**src/rtl/castle_pan_ramp_if.sv**
```systemverilog
// Pan-stage bus: CPU pan write, mono sample input, and the registered stereo outputs.
interface castle_pan_ramp_if #(parameter int unsigned W = 16);
  logic                pan_we;
  logic [2:0]          pan_din;
  logic                sample;
  logic signed [W-1:0] snd_in;
  logic signed [W-1:0] left;
  logic signed [W-1:0] right;
  logic                sample_out;
  logic                busy;
  logic [2:0]          pan_cur;

  modport master (
    output pan_we, pan_din, sample, snd_in,
    input  left, right, sample_out, busy, pan_cur
  );

  modport slave (
    input  pan_we, pan_din, sample, snd_in,
    output left, right, sample_out, busy, pan_cur
  );
endinterface

```
**src/rtl/castle_pan_ramp.sv**
```systemverilog
// Stereo pan stage: splits a mono sample into L/R using quarter-unit gains that
// ramp one step per sample toward the targets decoded from the CPU pan code.
module castle_pan_ramp #(
  parameter int unsigned W = 16
) (
  input logic               clk,
  input logic               rst_n,
  castle_pan_ramp_if.slave  bus
);

  localparam int unsigned GW = 3;
  localparam int unsigned PW = W + 4;

  typedef enum logic {IDLE, RAMP} state_t;

  state_t              state, state_n;
  logic [GW-1:0]       gl, gr, tl, tr;
  logic [GW-1:0]       gl_n, gr_n, tl_n, tr_n;
  logic [2:0]          pan_cur, pan_cur_n;
  logic signed [W-1:0] left, right, left_n, right_n;
  logic                sample_out, sample_out_n;
  logic                busy, busy_n;
  logic signed [PW-1:0] prod_l, prod_r;

  // Pan code to (L,R) target gains in quarter units.
  function automatic logic [2*GW-1:0] pan_map(input logic [2:0] code);
    logic [2*GW-1:0] m;
    case (code)
      3'd0:    m = {3'd4, 3'd0};
      3'd1:    m = {3'd4, 3'd1};
      3'd2:    m = {3'd4, 3'd2};
      3'd3:    m = {3'd4, 3'd3};
      3'd4:    m = {3'd4, 3'd4};
      3'd5:    m = {3'd3, 3'd4};
      3'd6:    m = {3'd2, 3'd4};
      default: m = {3'd1, 3'd4};
    endcase
    return m;
  endfunction

  function automatic logic [GW-1:0] step_to(input logic [GW-1:0] g, input logic [GW-1:0] t);
    logic [GW-1:0] r;
    r = g;
    if (g < t)      r = g + GW'(1);
    else if (g > t) r = g - GW'(1);
    return r;
  endfunction

  always_ff @(posedge clk) begin
    if (!rst_n) begin
      state      <= IDLE;
      gl         <= GW'(4);
      gr         <= GW'(4);
      tl         <= GW'(4);
      tr         <= GW'(4);
      pan_cur    <= 3'd4;
      left       <= '0;
      right      <= '0;
      sample_out <= 1'b0;
      busy       <= 1'b0;
    end else begin
      state      <= state_n;
      gl         <= gl_n;
      gr         <= gr_n;
      tl         <= tl_n;
      tr         <= tr_n;
      pan_cur    <= pan_cur_n;
      left       <= left_n;
      right      <= right_n;
      sample_out <= sample_out_n;
      busy       <= busy_n;
    end
  end

  // Next-state: a write retargets first, so a same-cycle strobe already steps toward the new target.
  always_comb begin
    state_n      = state;
    gl_n         = gl;
    gr_n         = gr;
    tl_n         = tl;
    tr_n         = tr;
    pan_cur_n    = pan_cur;
    left_n       = left;
    right_n      = right;
    sample_out_n = 1'b0;
    busy_n       = busy;

    // Products always use the gains held before this strobe's step.
    prod_l = PW'(bus.snd_in) * PW'($signed({1'b0, gl}));
    prod_r = PW'(bus.snd_in) * PW'($signed({1'b0, gr}));

    if (bus.pan_we) begin
      pan_cur_n    = bus.pan_din;
      {tl_n, tr_n} = pan_map(bus.pan_din);
    end

    if (bus.sample) begin
      gl_n         = step_to(gl, tl_n);
      gr_n         = step_to(gr, tr_n);
      left_n       = W'(prod_l >>> 2);
      right_n      = W'(prod_r >>> 2);
      sample_out_n = 1'b1;
    end

    case (state)
      IDLE:    if (gl_n != tl_n || gr_n != tr_n) state_n = RAMP;
      RAMP:    if (gl_n == tl_n && gr_n == tr_n) state_n = IDLE;
      default: state_n = IDLE;
    endcase
    busy_n = (state_n == RAMP);
  end

  assign bus.left       = left;
  assign bus.right      = right;
  assign bus.sample_out = sample_out;
  assign bus.busy       = busy;
  assign bus.pan_cur    = pan_cur;

endmodule

```
**src/flat_wrapper.sv**
```systemverilog
// flat-port wrapper written by rule: the top's interface ports become plain ports
module castle_pan_ramp_flat 
#(
  parameter int unsigned W = 16
)
  (clk, rst_n, bus_pan_we, bus_pan_din, bus_sample, bus_snd_in, bus_left, bus_right, bus_sample_out, bus_busy, bus_pan_cur);
  castle_pan_ramp_if #(.W(W)) bus_i ();
  input logic clk;
  input logic rst_n;
  input wire logic [$bits(bus_i.pan_we)-1:0] bus_pan_we;
  input wire logic [$bits(bus_i.pan_din)-1:0] bus_pan_din;
  input wire logic [$bits(bus_i.sample)-1:0] bus_sample;
  input wire logic [$bits(bus_i.snd_in)-1:0] bus_snd_in;
  output wire logic [$bits(bus_i.left)-1:0] bus_left;
  output wire logic [$bits(bus_i.right)-1:0] bus_right;
  output wire logic [$bits(bus_i.sample_out)-1:0] bus_sample_out;
  output wire logic [$bits(bus_i.busy)-1:0] bus_busy;
  output wire logic [$bits(bus_i.pan_cur)-1:0] bus_pan_cur;
  assign bus_i.pan_we = bus_pan_we;
  assign bus_i.pan_din = bus_pan_din;
  assign bus_i.sample = bus_sample;
  assign bus_i.snd_in = bus_snd_in;
  assign bus_left = bus_i.left;
  assign bus_right = bus_i.right;
  assign bus_sample_out = bus_i.sample_out;
  assign bus_busy = bus_i.busy;
  assign bus_pan_cur = bus_i.pan_cur;
  castle_pan_ramp #(.W(W)) u_core (.clk(clk), .rst_n(rst_n), .bus(bus_i));
endmodule
```
**config.mk**
```make
export PLATFORM = ihp-sg13g2
export DESIGN_NAME = castle_pan_ramp_flat
export DESIGN_NICKNAME = d
export VERILOG_FILES = /design/src/rtl/castle_pan_ramp_if.sv /design/src/rtl/castle_pan_ramp.sv /design/src/flat_wrapper.sv
export SDC_FILE = /design/constraint.sdc
export NUM_CORES = 1
export LEC_CHECK = 0
export ABC_AREA = 1
export ABC_CLOCK_PERIOD_IN_PS = 2500
export BUFFER_PORTS_ARGS = -buffer_cell sg13g2_buf_4
export CAP_MARGIN = 10
export CORE_ASPECT_RATIO = 0.5
export CORE_MARGIN = 20
export CORE_UTILIZATION = 50
export CTS_CLUSTER_SIZE = 8
export DETAILED_ROUTE_END_ITERATION = 8
export HOLD_SLACK_MARGIN = 0.05
export PLACE_DENSITY = 0.76
export SYNTH_ARGS = -nofsm -noshare
export SYNTH_HDL_FRONTEND = slang
export SYNTH_SLANG_ARGS = --single-unit
```
**constraint.sdc**
```tcl
create_clock -name clk -period 2.5 [get_ports clk]
set_clock_uncertainty 0.2 [all_clocks]
set_input_delay 0.25 -clock clk [delete_from_list [all_inputs] [get_ports clk]]
set_output_delay 0.25 -clock clk [all_outputs]
set_load 0.005 [all_outputs]
```
==> flow_metrics.tcl, run 1 <==
set metrics [dict create \
    timing.critical_path.buf_inv 2 \
    grt_pass1_vias 4884 \
    ys_ff_latch 49 \
    drt-initial-drc-count 207 \
    vias 4909 \
    vdd_drop_max_mv 5.41 \
    relSlewSlack_pct 86.4 \
    finalHoldViolations 0 \
    worst_path_most_repeated_cell "nand2_1" \
    die_y_um 135 \
    grt_util_all_layers_pct 7.91 \
    nNetsFinal 943 \
    total_power_uw 2890 \
    antenna_cells 0 \
    synth.distinct_cells 29 \
    yosys_most_used_dff "dfrbpq_1" \
    syn_inst 777 \
    rsz0062_at_grt "yes" \
    clk_latency_ps 180 \
    initial_core_util_pct 52.2 \
    max_slew.worst_pin.slew_ps 342 \
    cts-htree-levels 3 \
    cp_slowest_stage_delay_ps 220 \
    critical_path.slowest_cell "dfrbpq_2" \
    grt_overflow_total 0 \
    cp_max_fo 7 \
    route.detailed.drc 0 \
    root_buffer "buf_8" \
    core.rowCount 24 \
    worstSetupEndpointType "flop" \
    hold_path_class "flop to flop" \
    antenna_found_initial 0 \
    syn2layout_area_growth_pct 18.3 \
    r2r_slack_ps 160 \
    min_delay_path_depth 2 \
    grt_pass1_wl_mm 28.8 \
    whs_endpoint "u_core.bus.pan_cur[1]" \
    path_cells "buf_1, nand2_1, inv_1, nand2_1, nand2_1, nor2b_1, xnor2_1, nor2_1, nor2b_1, nor2b_1, nand3_1, nand2_2, nand2_1, nand2_1, nand3_1, nand2_1, nand2_1, nand2_1, nand2_2, nand2_1, a21oi_1" \
    post-route-min-period_ps 2340 \
    path_clk_slew_ps 30 \
    dp_hpwl_mm 14.6 \
    avgSynthCellArea_um2 11.5 \
    ys_seq_area_share_pct 26.8 \
    worstPathRequired_ps 2360 \
    drtAntennaViolNets 0 \
    routed_wl_mm 17.9 \
    place.port_buffers 59 \
    tns_ps 0 \
    start_kind "flop" \
    cts-buffers-inserted 9 \
    first_pass_iters 4 \
    r2r_end "u_core.bus.left[14]" \
    ios 60 \
    timing_max_transition_violations_final 0 \
    crit_type "flop to flop" \
    routabilityCongestion 0.481 \
    critPathTopFamily "simple AND/OR/NAND/NOR gates" \
    instances_no_fill 925 \
    clockBufferDepth 2 \
    period_share_pct 93.7 \
    crit_arrival_ps 2200 \
    powerDensity_nw_per_um2 273 \
    synth_warnings 1 \
    die_x_um 229 \
    cts.sinks 49 \
    viasPerCell 5.31 \
    drv_fanout 0 \
    fmax_mhz 427 \
    cts_tree "built" \
    grt_start_max_net_pins 9 \
    core_area_um2 17100 \
    taps 0 \
    r2r_start "u_core.gl[2]" \
    wl_per_cell_um 19.4 \
    hold_path.startpoint "u_core.bus.pan_cur[1]" \
    dieArea_um2 30800 \
    power_leakage_uw 0.459 \
    finalSetupViolCount 0 \
    netlist_area_um2 8940 \
    status "completed" \
    reg2reg_depth 21 \
    drive_above_1_share_pct 12.6 \
    dpl.cell_count 887 \
    drv_cap 0 \
]
synth_stat cells (2+ instances only):
library cell | number | area, um2
nand2_1 | 188 | 1360
nor2_1 | 82 | 595
xnor2_1 | 81 | 1180
inv_1 | 78 | 425
a21oi_1 | 59 | 535
dfrbpq_1 | 49 | 2400
o21ai_1 | 48 | 435
nand3_1 | 33 | 299
nand2b_1 | 23 | 209
buf_1 | 22 | 160
xor2_1 | 21 | 305
nand2_2 | 19 | 207
nor2b_1 | 15 | 136
a22oi_1 | 13 | 141
and2_1 | 9 | 81.6
nor3_1 | 8 | 72.6
nand2b_2 | 4 | 58.1
or2_1 | 4 | 36.3
a21o_1 | 3 | 38.1
a21oi_2 | 3 | 43.5
buf_2 | 3 | 27.2
buf_4 | 3 | 43.5
buf_8 | 2 | 47.2
nor2_2 | 2 | 21.8
kinds of logic after synthesis:
family | synth area share, %
compound gates | 13.3
xor+xnor | 16.6
buf+inv | 8.44
flops | 26.8
other cells | 0.0812
simple gates | 34.7
stage by stage:
stage / util (%) / hold WS [ps] / setup WS (ps) / cell area [um2]
finish: 61.8 / 94.6 / 159 / 10600
global route: 61.8 / 96.5 / -77.2 / 10600
CTS: 60.5 / 52.4 / 32.9 / 10400
detailed placement: 58.8 / 88.1 / 20.2 / 10100
global placement: 58.8 / 86.3 / 123 / 10100
floorplan: - / 78.2 / 339 / 9290
worst max path at each step:
stage	from	to	slack (ps)	cells past startpoint
floorplan	u_core.gl[1]	u_core.bus.left[12]	340	21
global placement	bus_snd_in[1]	u_core.bus.right[13]	120	19
detailed placement	bus_snd_in[1]	u_core.bus.left[12]	20	22
CTS	u_core.gl[1]	u_core.bus.left[12]	30	20
global route	u_core.gl[2]	u_core.bus.left[12]	-80	20
finish	u_core.gl[2]	u_core.bus.left[14]	160	21
flip-flops by register name, summed over array words and instances (netlist names):
| signal | flops |
|---|---|
| u_core.bus.busy | 1 |
| u_core.gl | 3 |
| u_core.tl | 3 |
| u_core.bus.pan_cur | 3 |
| u_core.bus.sample_out | 1 |
| u_core.bus.right | 16 |
| u_core.tr | 3 |
| u_core.gr | 3 |
| u_core.bus.left | 16 |
layout make-up:
type / instances / area, um2
multi-input cells: 617 / 5820
fillers: 980 / 6540
repair buffers: 115 / 1310
flip-flops and latches: 49 / 2410
clock inverters: 7 / 38.1
inverters: 79 / 435
tie cells: 49 / 356
clock buffers: 9 / 212
cells in the final DEF, fill, tap and decap left out, drive strengths merged, types with 9 or more instances in the layout:
cell type  synthesis  layout
xor2              21      21
inv               79      86
tiehi              1      49
nand2b            27      27
dfrbpq            49      49
nor2b             16      16
o21ai             48      48
nor2              84      84
and2               9       9
buf               31     121
nand2            207     207
a21oi             62      62
xnor2             81      81
nand3             33      33
a22oi             13      13
per-layer routing:
layer   wire (um)  part of all wire (%)  global-route usage, %
Metal5          0                     0                      0
Metal4        496                   2.8                      0
Metal3       8240                    46                   13.5
Metal2       9200                    51                   18.8
tightest hold or removal path: cells and delay by family (launching register included):
family                 cells  cell delay, ps
AO/OA/AOI/OAI              1              50
flip-flops                 1             180
buffers and inverters      1              30
power by group:
| part | switching, uW | internal, uW | total [uW] |
|---|---|---|---|
| combinational | 656 | 507 | 1160 |
| clock | 221 | 274 | 495 |
| sequential | 45.5 | 1190 | 1230 |
timing repair:
action,CTS,global route
hold buffers,2,1
setup buffers,0,19
endpoints found under the setup margin,0,10
endpoints found under the hold margin,2,1
gates resized for setup,0,21
No activity file was read; power rests on OpenSTA's default activity.
==> run 2: changes to the inputs <==
==> constraint.sdc (replaced) <==
create_clock -name clk -period 2.5 [get_ports clk]
set_clock_uncertainty 0.2 [all_clocks]
set_input_delay 0.5 -clock clk [delete_from_list [all_inputs] [get_ports clk]]
set_output_delay 0.5 -clock clk [all_outputs]
set_load 0.005 [all_outputs]
==> flow_metrics.tcl, run 2 (same netlist as run 1, synthesis figures left out) <==
set metrics [dict create \
    place_ws_ps -174 \
    finalSetupViolCount 1 \
    hold_buffers 0 \
    place.port_buffers 59 \
    layout_commonest_cell "nand2_1" \
    grt_pass1_vias 5126 \
    drtAntennaViolNets 0 \
    status "finished with violations" \
    grt_overflow_total 0 \
    dp_hpwl_mm 14.8 \
    max_slew.worst_pin.slew_ps 294 \
    start_kind "input pin" \
    drv_cap 0 \
    drv_fanout 0 \
    path_clk_slew_ps 30 \
    r2r_start "u_core.gl[2]" \
    post-route-min-period_ps 2510 \
    cp_max_fo 4 \
    nNetsFinal 981 \
    first_pass_iters 4 \
    grt_util_all_layers_pct 8.02 \
    worstPathRequired_ps 2360 \
    core.rowCount 24 \
    routed_wl_mm 18.1 \
    finalHoldViolations 0 \
    vdd_drop_max_mv 11.4 \
    drt-initial-drc-count 212 \
    crit_arrival_ps 2360 \
    routabilityCongestion 0.482 \
    critPathLaunch "bus_snd_in[2]" \
    clockBufferDepth 2 \
    die_x_um 229 \
    die_y_um 135 \
    dpl.cell_count 932 \
    antenna_cells 0 \
    worstSetupEndpointType "flop" \
    hold_path.startpoint "u_core.bus.pan_cur[1]" \
    root_buffer "buf_8" \
    viasPerCell 5.19 \
    grt_start_max_net_pins 9 \
    grt_pass1_wl_mm 29.5 \
    core_area_um2 17100 \
    cts-buffers-inserted 9 \
    vias 5000 \
    initial_core_util_pct 52.2 \
    cts_tree "built" \
    violations "setup timing" \
    route.detailed.drc 0 \
    dieArea_um2 30800 \
    timing_max_transition_violations_final 0 \
    period_share_pct 100 \
    relSlewSlack_pct 88.3 \
    rsz0062_at_grt "yes" \
    powerDensity_nw_per_um2 267 \
    cts.sinks 49 \
    fmax_mhz 399 \
    power_leakage_uw 0.440 \
    clk_latency_ps 180 \
    tns_ps -5.91 \
    syn2layout_area_growth_pct 22.3 \
    crit_type "input pin to flop" \
    hold_slack_ps 99.2 \
    hold_path_class "flop to flop" \
    reg_top3 "u_core.bus.left x16, u_core.bus.right x16" \
    instances_no_fill 963 \
    final_cell_mix "nand2_1, buf_1, inv_1" \
    setup_ws_ps -5.91 \
    drive_above_1_share_pct 13.5 \
    taps 0 \
    cts-htree-levels 3 \
    antenna_found_initial 0 \
    wl_per_cell_um 18.8 \
    ios 60 \
]
## run 2: changes by cell type in the layout (fill, tap and decap cells not counted), sizes merged
cell	change
dlygate4sd3	-3
buf	+41
## run 2: path summary, 6_finish.rpt
| path | to | slack, ps | cells after the start |
|---|---|---|---|
| worst max-delay path | u_core.bus.left[14] | -6 | 25 |
| worst min-delay path | u_core.bus.pan_cur[1] | 100 | 2 |
| worst max register to register | u_core.bus.left[14] | 90 | 21 |
| worst min register to register | u_core.bus.pan_cur[1] | 100 | 2 |
## run 2: repair_timing
item                                    in CTS  in global routing
endpoints found under the setup margin       1                 13
setup buffers                                9                 10
resized for setup                            8                 24
pin swaps                                    8                 19
## run 2: layout make-up
type                    count  area, um2
flip-flops and latches     49       2400
inverters                  79        435
clock inverters             7       38.1
clock buffers               9        212
fillers                   966       6180
repair buffers            153       1610
multi-input cells         617       5880
tie cells                  49        356
## run 2: power breakdown
part / internal [uW] / switching [uW]
clock: 274 / 212
sequential: 1180 / 46.2
combinational: 529 / 680
## run 2: critical path, stage by stage
cell and delay, ps:
buf_16 50, nand2_2 40, xnor2_1 170, xor2_1 180
nand2b_2 80, nor2b_2 100, xnor2_1 100, nand2_2 60
nand2b_2 40, nand2_2 60, buf_1 80, a21oi_2 90
nand2_2 60, nand2_2 50, nand3_1 110, nand2_2 70
nand2_2 60, nand2_2 40, nand3_1 110, nand2_2 60
nand2_2 60, nand2_2 40, nand2_2 60, nand2_2 30
a21oi_1 50
## run 2: per-layer routing
layer   track usage (%)  routed length, um  vias to the layer above
Metal5                0                  0                        -
Metal4           0.0732                496                        0
Metal3             14.1               8440                       82
Metal2             18.4               9170                     2136
Metal1                -                  -                     2782
## run 2: stage by stage
step	instance area [um2]	util (%)	power, uW
floorplan	9290	-	2070
global placement	10400	60.8	2370
detailed placement	10400	60.8	2400
CTS	10800	63.0	2910
global route	10900	63.9	3110
finish	10900	63.9	2930
==> run 3: changes to the inputs <==
--- a/config.mk
+++ b/config.mk
@@ -14,8 +14,9 @@
 export CORE_UTILIZATION = 50
 export CTS_CLUSTER_SIZE = 8
 export DETAILED_ROUTE_END_ITERATION = 8
-export HOLD_SLACK_MARGIN = 0.05
+export HOLD_SLACK_MARGIN = 0.03
 export PLACE_DENSITY = 0.76
+export SKIP_CTS_REPAIR_TIMING = 1
 export SYNTH_ARGS = -nofsm -noshare
 export SYNTH_HDL_FRONTEND = slang
 export SYNTH_SLANG_ARGS = --single-unit
==> flow_metrics.tcl, run 3 (same netlist as run 1, synthesis figures left out) <==
set metrics [dict create \
    nNetsFinal 978 \
    core_area_um2 17100 \
    violations "setup timing" \
    vias 4939 \
    clockBufferDepth 2 \
    viasPerCell 5.14 \
    wl_per_cell_um 18.7 \
    hold_path_class "flop to flop" \
    antenna_found_initial 0 \
    drv_cap 0 \
    cts-buffers-inserted 9 \
    layout_commonest_cell "nand2_1" \
    taps 0 \
    post-route-min-period_ps 2570 \
    p_int_uw 1990 \
    ios 60 \
    swShare_pct 31.9 \
    relSlewSlack_pct 88.3 \
    root_buffer "buf_8" \
    grt_overflow_total 0 \
    place_ws_ps -174 \
    powerDensity_nw_per_um2 268 \
    period_share_pct 103 \
    route.detailed.drc 0 \
    path_clk_slew_ps 30 \
    cp_max_fo 4 \
    drive_above_1_share_pct 13.0 \
    core.rowCount 24 \
    clockPowerShare_pct 16.7 \
    cts_tree "built" \
    p_switching_uw 931 \
    drt-initial-drc-count 177 \
    vdd_drop_max_mv 11.9 \
    timing_max_transition_violations_final 0 \
    finalHoldViolations 0 \
    drv_fanout 0 \
    crit_type "input pin to flop" \
    hold_slack_ps 99.2 \
    clk_latency_ps 180 \
    rsz0062_at_grt "yes" \
    die_y_um 135 \
    grt_pass1_wl_mm 29.1 \
    start_kind "input pin" \
    dp_hpwl_mm 14.8 \
    antenna_cells 0 \
    die_x_um 229 \
    cts.sinks 49 \
    cts-htree-levels 3 \
    grt_pass1_vias 5083 \
    grt_start_max_net_pins 9 \
    setup_ws_ps -73.1 \
    routed_wl_mm 17.9 \
    fmax_mhz 389 \
    crit_arrival_ps 2430 \
    finalSetupViolCount 2 \
    syn2layout_area_growth_pct 21.6 \
    drtAntennaViolNets 0 \
    status "finished with violations" \
    final_cell_mix "nand2_1, inv_1, buf_1" \
    power_leakage_uw 0.440 \
    power_frac_seq_pct 42.2 \
    place.port_buffers 59 \
    initial_core_util_pct 52.2 \
    worstPathRequired_ps 2360 \
    dieArea_um2 30800 \
    first_pass_iters 4 \
    pwr-share-comb_pct 41.1 \
    max_slew.worst_pin.slew_ps 292 \
    grt_util_all_layers_pct 7.89 \
    reg_top3 "u_core.bus.left x16, u_core.bus.right x16" \
    routabilityCongestion 0.482 \
    worstSetupEndpointType "flop" \
    total_power_uw 2920 \
]
run 3: path summary, 6_finish.rpt:
path / from / endpoint / slack, ps / cells after the start
setup / recovery: bus_snd_in[1] / u_core.bus.left[12] / -70 / 22
hold / removal: u_core.bus.pan_cur[1] / u_core.bus.pan_cur[1] / 100 / 2
setup reg to reg: u_core.gl[2] / u_core.bus.left[12] / 40 / 21
hold reg to reg: u_core.bus.pan_cur[1] / u_core.bus.pan_cur[1] / 100 / 2
run 3: power groups by stage:
stage                     clock [uW]  combinational [uW]  sequential (uW)
after detailed placement           0                1160             1240
after floorplan                    0                 849             1220
after global routing             524                1340             1240
after global placement             0                1130             1240
after CTS                        502                1170             1230
final                            486                1200             1230
run 3: critical path: stages:
cell and delay (ps):
buf_16 50, nand2_2 40, xnor2_1 170, xor2_1 170
nand2b_2 70, nor2b_2 100, xnor2_1 100, nand2_2 60
nand2b_2 40, nand2_2 60, a21oi_2 90, o21ai_1 120
o21ai_1 150, nand3_1 130, buf_4 110, nand2_2 30
nand3_1 130, nand2_2 60, nand3_1 80, nand2_1 60
nor2_2 40, nor2_2 40
run 3: cell type report:
type                       instances  area, um2
fill                             973       6240
clock inverter                     7       38.1
timing repair buffer             150       1570
inverter                          79        437
clock buffer                       9        212
multi-input combinational        617       5860
tie                               49        356
sequential                        49       2400
run 3: per-stage QoR:
step                      TNS [ps]  cells  util [%]  area (um2)
after detailed placement     -1270    932      60.8       10400
after global routing         -1150    960      63.5       10900
after floorplan                  0    825         -        9290
after CTS                    -31.9    948      62.2       10700
final                         -126    960      63.5       10900
after global placement        -514    932      60.8       10400
run 3: metal layers:
layer   vias up  wire length (um)  global-route usage [%]
Metal1     2778                 -                       -
Metal4        0               509                  0.0732
Metal2     2080              9050                    18.0
Metal3       81              8350                    14.0
Metal5        -                 0                       0
